--- config.mk ---
export PLATFORM = asap7
export DESIGN_NAME = intr_ctrl
export DESIGN_NICKNAME = d
export VERILOG_FILES = /design/src/rtl/intr_ctrl.sv
export SDC_FILE = /design/constraint.sdc
export NUM_CORES = 1
export LEC_CHECK = 0
export ABC_AREA = 1
export BUFFER_PORTS_ARGS = -buffer_cell BUFx4_ASAP7_75t_R
export CELL_PAD_IN_SITES_DETAIL_PLACEMENT = 1
export CELL_PAD_IN_SITES_GLOBAL_PLACEMENT = 2
export CORE_ASPECT_RATIO = 0.7
export CORE_MARGIN = 1
export CORE_UTILIZATION = 36
export CORNER = TC
export DETAILED_ROUTE_END_ITERATION = 10
export MAX_ROUTING_LAYER = M5
export PLACE_DENSITY = 0.76
export SYNTH_ARGS = -nofsm -noshare
export SYNTH_HDL_FRONTEND = slang
export SYNTH_SLANG_ARGS = --single-unit
--- constraint.sdc ---
# times in ps, capacitances in fF
create_clock -name clk -period 230 [get_ports clk]
set_input_delay 23 -clock clk [delete_from_list [all_inputs] [get_ports clk]]
set_output_delay 23 -clock clk [all_outputs]
set_load 3 [all_outputs]
--- src/rtl/intr_ctrl.sv ---
// intr_ctrl: 8-level nested priority interrupt controller.
// Define INTC_MASK_EN to build the per-line enable mask register.
module intr_ctrl (
  input  logic       clk,
  input  logic       reset,
  input  logic [7:0] irq,
  input  logic [7:0] s_calli,
  input  logic [7:0] s_reti,
  output logic [7:0] max_bit_s,
  output logic [7:0] max_bit_a
`ifdef INTC_MASK_EN
  ,
  input  logic       imask_we,
  input  logic [7:0] imask_d
`endif
);

  logic [7:0] sync1;
  logic [7:0] sync2;
  logic [7:0] sync2_d;
  logic [7:0] pending;
  logic [7:0] in_service;
  logic [7:0] enable;
  logic [7:0] rise;

  function automatic logic [7:0] msb1(
    input logic [7:0] v
  );
    logic [7:0] r;
    r = '0;
    for (int i = 0; i < 8; i++) begin
      if (v[i]) begin
        r    = '0;
        r[i] = 1'b1;
      end
    end
    return r;
  endfunction

`ifdef INTC_MASK_EN
  logic [7:0] mask;

  // mask register, all lines enabled out of reset
  always_ff @(posedge clk or negedge reset) begin
    if (!reset) begin
      mask <= 8'hFF;
    end else if (imask_we) begin
      mask <= imask_d;
    end
  end

  assign enable = mask;
`else
  assign enable = 8'hFF;
`endif

  // a level produces one event, on its synchronized rising edge
  assign rise = sync2 & ~sync2_d;

  // synchronizer chain plus edge-detect delay flop
  always_ff @(posedge clk or negedge reset) begin
    if (!reset) begin
      sync1   <= '0;
      sync2   <= '0;
      sync2_d <= '0;
    end else begin
      sync1   <= irq;
      sync2   <= sync1;
      sync2_d <= sync2;
    end
  end

  // pending: new event beats a coincident acknowledge
  always_ff @(posedge clk or negedge reset) begin
    if (!reset) begin
      pending <= '0;
    end else begin
      pending <= (pending & ~s_calli) | rise;
    end
  end

  // in_service: return beats a coincident entry on the same bit
  always_ff @(posedge clk or negedge reset) begin
    if (!reset) begin
      in_service <= '0;
    end else begin
      in_service <= (in_service | s_calli) & ~s_reti;
    end
  end

  // priority decodes straight off registered state
  always_comb begin
    max_bit_s = msb1((pending & enable) | in_service);
    max_bit_a = msb1(in_service);
  end

endmodule

# == Word level (Yosys, flattened, before mapping) ==
# Index checks and enable logic that the tools add are counted.
# word_totals
word_cells,30
register_bits,40
output_inout_bits,16
ramBits,0
mem_count,0
input_bits,26
latch_bits,0
mem_bits_ro,0
# classes
bitwise,9
n_eq_ne,0
div_mod_pow,0
n_addsub,0
n_shift,0
multipliers,0
n_reduce_logical,0
n_mux,16
magnitude_cmp,0
# op_table
op,n
two-way mux 8 bit,11
AND 8 bit,3
NOT 8 bit,3
OR 8 bit,3
two-way mux 4 bit,1
two-way mux 3 bit,1
two-way mux 1 bit,2
two-way mux 2 bit,1

# == Logic depth before layout (Yosys ltp) ==
# Gate-level depths: netlist of the first run.
# logic_depth
ltp_word,9
mapped_depth,4
depth_no_buf,4

# == Worst setup path after synthesis of the first run ==
# OpenSTA, ideal clock, no wires.
# synth_timing
path_kind,register to output
startpoint,reg in_service[7]
endpoint,out max_bit_s[0]
t_required_ps,207.0
arrival_ps,169.0
n_path_buf,0
slack_ps,38.0
stages_incl_launch_ff,5
cell_sequence,DFFASRHQNx1 NAND2x2 NOR2x2 NAND2x2 NOR2x1
# synth_between
elab_chain_cells,2
# synth_rtl
element,line_no,text
"start, declared",22,logic [7:0] in_service;
"start signal, assigned",87,in_service <= (in_service | s_calli) & ~s_reti;
OR 8 bit,93,max_bit_s = msb1((pending & enable) | in_service);
two-way mux 8 bit,32,if (v[i]) begin
"end, declared",9,"output logic [7:0] max_bit_s,"
# Every way passes these cells.

# == Final worst setup path of the first run ==
# layout_timing
startpoint,reg pending[6]
endpoint,out max_bit_s[1]
# layout_between
elab_chain_cells,3
# layout_rtl
element,line_no,text
"start, declared",21,logic [7:0] pending;
"start signal, assigned",78,pending <= (pending & ~s_calli) | rise;
OR 8 bit,93,
two-way mux 8 bit (2 in a row),32,
# Every way passes these cells.

==> results of run 1 <==
## layout make-up
class	instances	area [µm²]
Fill cell	453	24.4
Clock buffer	5	0.365
Sequential cell	40	15.2
Inverter	36	1.62
Timing Repair Buffer	110	9.90
Tie cell	40	1.75
Multi-Input combinational cell	55	5.64
Clock inverter	3	0.277
Tap cell	48	1.40
## what timing repair did
item / CTS / global route
setup buffers: 6 / 2
endpoints found under the setup margin: 14 / 15
pin swaps: 11 / 4
hold endpoints to repair: 64 / 4
resized for setup: 23 / 4
gates cloned: 0 / 0
hold buffers: 53 / 4
## worst max-delay path: stages, from the launching register on
cell and delay (ps):
DFFASRHQNx1 75, NAND2x1 30, NOR2x2 24, NAND2x2 19, NOR2x1 15, BUFx6f 20
## layer usage
layer | vias up | GRT usage
M7 | - | -
M6 | 0 | -
M3 | 72 | 0.125
M4 | 26 | 0.0241
M2 | 889 | 0.132
M1 | 658 | -
M5 | 0 | 0.0207
## worst paths after layout
| kind | start | end | slack, ps |
|---|---|---|---|
| worst max-delay path | pending[6]$_DFF_PN0_ | max_bit_s[1] | -34 |
| worst min register to register | sync2[3]$_DFF_PN0_ | sync2_d[3]$_DFF_PN0_ | 41 |
| worst max register to register | in_service[7]$_DFF_PN0_ | in_service[7]$_DFF_PN0_ | 43 |
| worst min-delay path | s_calli[5] | pending[5]$_DFF_PN0_ | 9 |
| max in group asynchronous | reset | sync1[3]$_DFF_PN0_ | 161 |
| min in group asynchronous | reset | sync2_d[7]$_DFF_PN0_ | 33 |
## sequential cells by signal, indices dropped and copies added (netlist names)
register and flops:
sync2 8, pending 8, sync2_d 8, in_service 8, sync1 8
## cell families after synthesis
family / after synthesis / synth area share
other cells: 1 / 0.00196
compound gates: 17 / 0.0900
simple gates: 38 / 0.156
buf+inv: 37 / 0.0737
flops: 40 / 0.678
## power groups by stage
stage	clock [mW]	combinational [mW]	sequential (mW)
floorplan	0	0.0333	0.185
global placement	0	0.0605	0.185
detailed placement	0	0.0615	0.185
CTS	0.106	0.0842	0.179
global route	0.112	0.0926	0.180
finish	0.104	0.0878	0.180
## cell usage in the layout (no fill, tap or decap), drive strengths merged
master and count:
AND2 4, OA21 1, AO22 7, TIEHI 40
NAND2 15, BUF 115, AOI21 7, INV 39
AND3 4, DFFASRHQN 40, AO21 2, NOR2 15
## metrics by stage
stage	setup TNS (ps)	cells	power [mW]	setup slack (ps)	hold slack (ps)
floorplan	0	172	0.219	38.0	1.84
global placement	0	264	0.245	23.4	35.5
detailed placement	0	264	0.247	20.6	35.6
CTS	-302	331	0.369	-33.7	0.793
global route	-404	337	0.385	-43.2	8.02
finish	-279	337	0.372	-33.7	8.88
==> results.md, run 1 <==
* Outcome: finished, violations left
* Failing checks: setup timing
* Core area at 60.5 µm²
* Hold Path Depth at 4
* Clk buf depth at 2
* Ys flop type: DFFASRHQNx1
* M3 wire length at 244 µm
* Min-Delay Path Class: in2reg
* TritonCTS clock tree: done
* Final Setup Violations at 14
* Crit path launch type: flop
* CTS root buf: BUFx2
* Share of cells above drive strength 1 at 0.450
* Clock sink total at 40
* Slew headroom at 0.459
* Comb power frac at 0.236
* Top cells by area, synth: DFFASRHQNx1, INVx1, NOR2x1
* I/O Buffers at 41
* Hold Fails Final Rpt at 0
* Via count at 1645
* Max Slew Vio Count at 0
* GP Congestion at 0.551
* DRT iter0 DRCs at 27
* PD cells at 10300 nW/µm²
* Num CTS Buffers at 5
* Maximum clock frequency at 3790 MHz
* Clock share of power at 0.281
* H-tree depth at 2
* Cell Int Power at 248 µW
* Post-synthesis sequential area ratio at 0.678
* Final min period at 264 ps
* Post-synthesis async set-or-reset flop share at 1.00
* Site Rows at 24
* Largest net degree at the start of global routing at 41
* Reg2Reg Depth at 5
* Overall global routing resource usage at 0.0805
* Routed Antenna Nets at 0
* Final worst-path cycle share at 1.15
* Sw frac at 0.333
* Synth top area share at 0.678
* Area leader, netlist: DFFASRHQNx1
* RSZ-0062 raised after global routing: true
* Post-Syn Instances at 133
* Placed inst area at 29.9 µm²
* CP Data Arrival Time at 241 ps
* M2 Wirelength at 181 µm
* Number of nets in the layout at 314
* Post-Syn Area at 22.4 µm²
* ANT cells at 0
* Reg power frac at 0.483
* Worst path required time at 207 ps
* Final WS setup at -33.7 ps
* WL/cell at 1.42 µm
* Post-route cell area at 36.1 µm²
* Dpl hpwl at 311 µm
* Top layer in use: M5
* Die area at 98.1 µm²
* Vias in the first global route at 1702
* YS warnings at 1
* Critical path class: reg2out
* Total gr overflow at 0
* Syn Area/Cell at 0.168 µm²
* Least-Margin Pin Slew at 173 ps
* Worst Skew at 7.51 ps
* First-pass GRT wire length at 798 µm
* Switch Pwr at 124 µW
* Avg Vias per Cell at 4.88
* Util after Layout at 0.597
* Ports at 42
* M4 wire len at 30 µm
* Starting Density at 0.369
* Drt pass-1 iters at 3
* Post-Route WL at 477 µm
* Die X-Extent at 11.4 µm
* P_leak at 25.5 nW
* Most common cell in the netlist: DFFASRHQNx1
* Peak VDD IR at 3150 µV
* Area Growth Syn to Fin at 61.5%
* Register bit total from synthesis at 40
* Distinct cells, synth at 14
* DRC viols at 0
* CP endpoint kind: output port
* Worst-path fanout max at 4
* Worst skew pair latency at 56 ps
* Register clock-pin slew on the reported worst setup and hold paths at 44 ps
* Synth top cells by count: DFFASRHQNx1, INVx1, NOR2x1
* Die height at 8.59 µm
* MaxCap Viol Count at 0
Power figures use the tool's default switching activity.
==> run 2: changes to the inputs <==
ABC_AREA = 0   (was 1)
PLACE_DENSITY = 0.75   (was 0.76)
==> run 2 against run 1 <==
- the flow still finishes with violations (setup timing)
- cell count fell by 5.3%
- utilization increased by 2.5 points
- via count fell by 2.0%
- wire length is 6.3% lower
- clock power shrank 14%
- worst hold slack got worse by 3.1 ps
- fmax is 5.9% lower
- flip-flop and latch count did not move
- sequential share of layout area is 0.58 points higher
==> results.md, run 2 <==
* CP Data Arrival Time at 257 ps (+16 ps)
* Critical path class: reg2out
* Peak VDD IR at 4330 µV (+38%)
* Slowest CP cell: DFFASRHQNx1
* Via count at 1612 (-2.0%)
* Area Growth Syn to Fin at 63.0%
* GR Util M3 at 0.119 (-0.00656)
* DRT iter0 DRCs at 5 (-81%)
* Synth top area share at 0.694 (+0.0158)
* Max Slew Vio Count at 0 (unchanged)
* I/O Buffers at 41 (unchanged)
* Post-Syn Area at 21.9 µm² (-2.3%)
* WL/cell at 1.40 µm (-1.0%)
* CP top delay family: simple AND/OR/NAND/NOR gates
* Number of nets in the layout at 299 (-4.8%)
* Crit path launch type: flop
* Routed Antenna Nets at 0 (unchanged)
* Worst-path fanout max at 4 (unchanged)
* Num CTS Buffers at 5 (unchanged)
* Distinct cells, synth at 18 (+4)
* Ys flop type: DFFASRHQNx1
* Cells along the critical path: AND4x2 > AND5x2 > AND4x2 > BUFx6f
* Failing checks: setup timing
* Area leader, netlist: DFFASRHQNx1
* Commonest non-fill, non-tap cell in the layout: BUFx2
* RSZ-0062 raised after global routing: true
* GP Congestion at 0.570 (+3.4%)
* Post-synthesis sequential area ratio at 0.694 (+0.0158)
* DRC viols at 0 (unchanged)
* Most common cell in the netlist: DFFASRHQNx1
* Starting Density at 0.381 (+0.0117)
* GRT M4 Usage at 0.0257 (+0.00154)
* Largest net degree at the start of global routing at 35 (-15%)
* Placed inst area at 29.6 µm² (-1.2%)
* Share of cells above drive strength 1 at 0.487 (+0.0374)
* Maximum clock frequency at 3570 MHz (-5.9%)
* Ports at 42 (unchanged)
* Final WS setup at -50.2 ps (-16.5 ps)
* Drt pass-1 iters at 2 (-1)
* CTS root buf: BUFx2
* Hold Fails Final Rpt at 0 (unchanged)
* ANT cells at 0 (unchanged)
* Post-Route WL at 447 µm (-6.3%)
* Outcome: finished, violations left
* Worst path required time at 207 ps (about the same)
* Least-Margin Pin Slew at 150 ps (-22.8 ps)
* Most frequent cells in the layout: BUFx2, DFFASRHQNx1, TIEHIx1, INVx1, BUFx4
* CP dominant cell by count: AND4x2
* Pre-CTS setup slack at -4.60 ps (-25.2 ps)
* TritonCTS clock tree: done
* Post-route cell area at 35.6 µm² (-1.4%)
* H-tree depth at 2 (unchanged)
* Avg Vias per Cell at 5.05 (+3.5%)
* Worst skew pair latency at 53 ps (-3 ps)
* Final worst-path cycle share at 1.22 (+0.0717)
* Register clock-pin slew on the reported worst setup and hold paths at 36 ps (-8 ps)
* Top cells by area, synth: DFFASRHQNx1, INVx1, AOI21x1
* Clock sink total at 40 (unchanged)
* Clk buf depth at 2 (unchanged)
* Die area at 96.4 µm² (-1.8%)
* Die X-Extent at 11.3 µm (-0.95%)
* Post-synthesis async set-or-reset flop share at 1.00 (unchanged)
* Max stage delay on crit path at 69 ps (-6 ps)
* PD cells at 9940 nW/µm² (-3.4%)
* Dpl hpwl at 310 µm (-0.26%)
* Setup TNS at -341 ps (-61.6 ps)
* Core area at 57.3 µm² (-5.3%)
* Buf/Inv on CP at 1 (unchanged)
* Total gr overflow at 0 (unchanged)
* CP endpoint kind: output port
* YS warnings at 1 (unchanged)
* Final min period at 280 ps (+16.5 ps)
* Die height at 8.52 µm (-0.88%)
* Min Hold Slack at 5.82 ps (-3.06 ps)
* Synth top cells by count: DFFASRHQNx1, INVx1, AOI21x1
* Worst Skew at 4.93 ps (-2.58 ps)
* M2 GRT Util at 0.143 (+0.0104)
* Overall global routing resource usage at 0.0824 (+0.00184)
* Final Setup Violations at 13 (-1)
* MaxCap Viol Count at 0 (unchanged)
* Syn Area/Cell at 0.179 µm² (+6.5%)
* Vias in the first global route at 1657 (-2.6%)
* First-pass GRT wire length at 753 µm (-5.6%)
* P_leak at 26.1 nW (+2.2%)
* Post-Syn Instances at 122 (-8.3%)
* Register bit total from synthesis at 40 (unchanged)
* GR peak layer: M2
* Min-Delay Path Class: in2reg
* Slew headroom at 0.531 (+0.0712)
* Site Rows at 23 (-4.2%)
run 2: cells by family after synthesis:
group | count (synthesis) | synth area share
other | 1 | 0.00200
buffers and inverters | 41 | 0.0894
AOI/OAI and AO/OA | 19 | 0.103
DFF | 40 | 0.694
and+or+nand+nor | 21 | 0.111
run 2: power breakdown:
part	total, mW	internal, mW	switching [mW]
sequential	0.179	0.172	0.00760
clock	0.0899	0.0260	0.0639
combinational	0.0849	0.0465	0.0384
total	0.354	0.244	0.110
run 2: worst reg2reg max path, stage by stage, from the launching register on:
cell	delay (ps)
DFFASRHQNx1	66
BUFx3	25
BUFx6f	20
INVx4	10
BUFx3	17
OA21x2	20
BUFx2	17
run 2: final timing paths:
path                                            to                    start  slack, ps  depth (start not counted)
max in group asynchronous  in_service[3]$_DFF_PN0_                    reset        123                          5
hold reg to reg                 sync2[5]$_DFF_PN0_       sync1[5]$_DFF_PN0_         42                          1
setup / recovery                      max_bit_s[2]     pending[6]$_DFF_PN0_        -50                          4
min in group asynchronous     pending[5]$_DFF_PN0_                    reset         10                          4
setup reg to reg           in_service[7]$_DFF_PN0_  in_service[7]$_DFF_PN0_         44                          6
hold / removal                  sync1[7]$_DFF_PN0_                   irq[7]          6                          3
run 2: metrics by stage:
stage | util | cells | power (mW)
after floorplan | - | 161 | 0.214
after global placement | 0.516 | 254 | 0.242
after detailed placement | 0.516 | 254 | 0.243
after CTS | 0.610 | 314 | 0.352
after global routing | 0.621 | 319 | 0.368
final | 0.621 | 319 | 0.354
run 2: final cells by class:
type                       count  area (µm²)
sequential                    40        15.2
timing repair buffer         108        10.1
clock buffer                   5       0.365
tie                           40        1.75
tap                           46        1.34
multi-input combinational     40        5.04
clock inverter                 2       0.146
fill                         426        21.7
inverter                      38        1.74
run 2: what timing repair did:
item,4_1_cts,5_1_grt
hold endpoints to repair,61,4
pin swaps,13,2
hold buffers,48,4
setup endpoints to repair,14,16
resized for setup,35,9
setup buffers,5,2
run 2: metal layers:
layer	routed length (µm)	up-vias	share of wire
M7	0	-	0
M6	0	0	0
M5	18	0	0.040
M4	41	27	0.092
M3	208	81	0.47
M2	178	870	0.40
M1	-	634	-
==> run 3: changes to the inputs <==
==> constraint.sdc (replaced) <==
# times in ps, capacitances in fF
create_clock -name clk -period 230 [get_ports clk]
set_input_delay 46 -clock clk [delete_from_list [all_inputs] [get_ports clk]]
set_output_delay 46 -clock clk [all_outputs]
set_load 10 [all_outputs]
==> run 3 against run 2 <==
- the flow still finishes with violations (setup timing)
- power grew 5.3%
- register-to-register slack gained 11 ps
- final area decreased by 5.6%
- wire length fell by 8.3%
- critical path type unchanged
- critical endpoint unchanged
- largest cell class unchanged
==> results.md, run 3 (synthesis results as in run 2) <==
* Post-route cell area at 33.6 µm² (-5.6%)
* Dpl hpwl at 326 µm (+5.0%)
* Failing checks: setup timing
* Overall global routing resource usage at 0.0746 (-0.00773)
* Die height at 8.52 µm (unchanged)
* Die X-Extent at 11.3 µm (unchanged)
* Setup TNS at -759 ps (-418 ps)
* P_leak at 24.7 nW (-5.1%)
* Register clock-pin slew on the reported worst setup and hold paths at 36 ps (about the same)
* Final min period at 307 ps (+27.0 ps)
* Die area at 96.4 µm² (unchanged)
* DRC viols at 0 (unchanged)
* CP Data Arrival Time at 261 ps (+4 ps)
* CP dominant cell by count: AND4x2
* Reg-to-reg endpoint: in_service[7]$_DFF_PN0_
* PD cells at 11100 nW/µm² (+12%)
* Post-Route WL at 410 µm (-8.3%)
* Share of cells above drive strength 1 at 0.418 (-0.0688)
* Buf/Inv on CP at 1 (unchanged)
* M4 wire len at 24 µm (-41%)
* Least-Margin Pin Slew at 97.8 ps (-52.4 ps)
* Critical path class: reg2out
* Reg2Reg Depth at 5 (-1)
* Crit path launch type: flop
* RSZ-0062 raised after global routing: true
* Worst Skew at 4.88 ps (-0.0546 ps)
* Placed Instances at 258 (+1.6%)
* ANT cells at 0 (unchanged)
* CTS root buf: BUFx2
* Clock sink total at 40 (unchanged)
* Non-Filler Instances at 285 (-11%)
* I/O Buffers at 41 (unchanged)
* M2 Wirelength at 165 µm (-7.3%)
* Maximum clock frequency at 3250 MHz (-8.8%)
* Reg2reg start: in_service[7]$_DFF_PN0_
* Number of nets in the layout at 265 (-11%)
* Worst skew pair latency at 52 ps (about the same)
* Area Growth Syn to Fin at 53.8%
* M3 wire length at 199 µm (-4.3%)
* Total gr overflow at 0 (unchanged)
* Largest net degree at the start of global routing at 41 (+17%)
* Max Slew Vio Count at 0 (unchanged)
* Placed inst area at 30.1 µm² (+1.8%)
* WL/cell at 1.44 µm (+2.7%)
* Routed Antenna Nets at 0 (unchanged)
* Final worst-path cycle share at 1.34 (+0.118)
* Site Rows at 23 (unchanged)
* Outcome: finished, violations left
* Num CTS Buffers at 5 (unchanged)
* Most frequent cells in the layout: DFFASRHQNx1, TIEHIx1, INVx1, BUFx4, BUFx2
* Worst R2R Setup Slack at 56 ps (+11 ps)
* Clk buf depth at 2 (unchanged)
* Hold Fails Final Rpt at 0 (unchanged)
* Min-delay src: irq[7]
* Total chip power at 373 µW (+5.3%)
* DRT iter0 DRCs at 27 (+22)
* Peak VDD IR at 4100 µV (-5.4%)
* H-tree depth at 2 (unchanged)
* CP top delay family: simple AND/OR/NAND/NOR gates
* Slew headroom at 0.694 (+0.164)
* MaxCap Viol Count at 0 (unchanged)
* TritonCTS clock tree: done
* First-pass GRT wire length at 677 µm (-10%)
* Drt pass-1 iters at 3 (+1)
* Starting Density at 0.381 (unchanged)
* Avg Vias per Cell at 4.99 (-1.3%)
* Core area at 57.3 µm² (unchanged)
* Min-Delay Path Class: in2reg
* Via count at 1422 (-12%)
* Hold Path Depth at 2 (-1)
* Cells along the critical path: AND4x2 > AND5x2 > AND4x2 > BUFx6f
* Slowest CP cell: DFFASRHQNx1
* GP Congestion at 0.596 (+4.6%)
* Ports at 42 (unchanged)
* CP endpoint kind: output port
* Worst path required time at 184 ps (-23 ps)
* Vias in the first global route at 1523 (-8.1%)
* Max stage delay on crit path at 65 ps (-3 ps)
* Final WS setup at -77.2 ps (-27.0 ps)
* Worst min-delay path endpoint: sync1[7]$_DFF_PN0_
* Final Setup Violations at 16 (+3)
* Worst-path fanout max at 4 (unchanged)
[run 3: cell count changes in the layout (fill, tap and decap cells not counted)]
cell / delta
AND4x1: -1
AND4x2: +1
BUFx10: +1
BUFx12f: +2
BUFx2: -36
BUFx3: +2
BUFx4f: -1
BUFx6f: -1
INVx3: -2
INVx5: +1
[run 3: routing by layer]
metal | up-vias | part of all wire | global-route usage
M5 | 0 | 0.051 | 0.0221
M1 | 566 | - | -
M4 | 24 | 0.059 | 0.0209
M7 | - | 0 | -
M2 | 774 | 0.40 | 0.120
M3 | 58 | 0.49 | 0.118
M6 | 0 | 0 | -
[run 3: timing repair]
action | CTS | global route
setup endpoints to repair | 16 | 16
setup buffers | 3 | 1
resized for setup | 43 | 4
hold endpoints to repair | 15 | 1
hold buffers | 15 | 1
pin swaps | 9 | 3
gates cloned | 0 | 0
[run 3: final cells by class]
class                      count  area [µm²]
fill                         405        23.7
clock buffer                   6       0.569
multi-input combinational     40        5.06
tap                           46        1.34
tie                           40        1.75
timing repair buffer          74        7.89
sequential                    40        15.2
clock inverter                 1      0.0875
inverter                      38        1.75
[run 3: worst max-delay path by stage]
stage                            startpoint      endpoint  slack, ps  cells after the start
global route        in_service[6]$_DFF_PN0_  max_bit_s[2]        -86                      4
floorplan           in_service[7]$_DFF_PN0_  max_bit_s[2]        -29                      3
CTS                    pending[6]$_DFF_PN0_  max_bit_s[2]        -79                      4
detailed placement     pending[6]$_DFF_PN0_  max_bit_s[2]        -25                      4
global placement    in_service[7]$_DFF_PN0_  max_bit_s[2]        -23                      4
finish              in_service[6]$_DFF_PN0_  max_bit_s[2]        -77                      4
[run 3: per-stage QoR]
stage / utilization / hold slack, ps / setup slack (ps)
6_report: 0.586 / 11.7 / -77.2
5_1_grt: 0.586 / 6.82 / -86.1
4_1_cts: 0.579 / 4.33 / -78.9
3_5_place_dp: 0.525 / 47.3 / -24.5
3_3_place_gp: 0.525 / 46.7 / -22.9
2_1_floorplan: - / 24.8 / -29.5
[run 3: power by group]
group | switching (mW) | internal [mW]
combinational | 0.0463 | 0.0413
clock | 0.0639 | 0.0426
sequential | 0.00698 | 0.172
total | 0.117 | 0.255
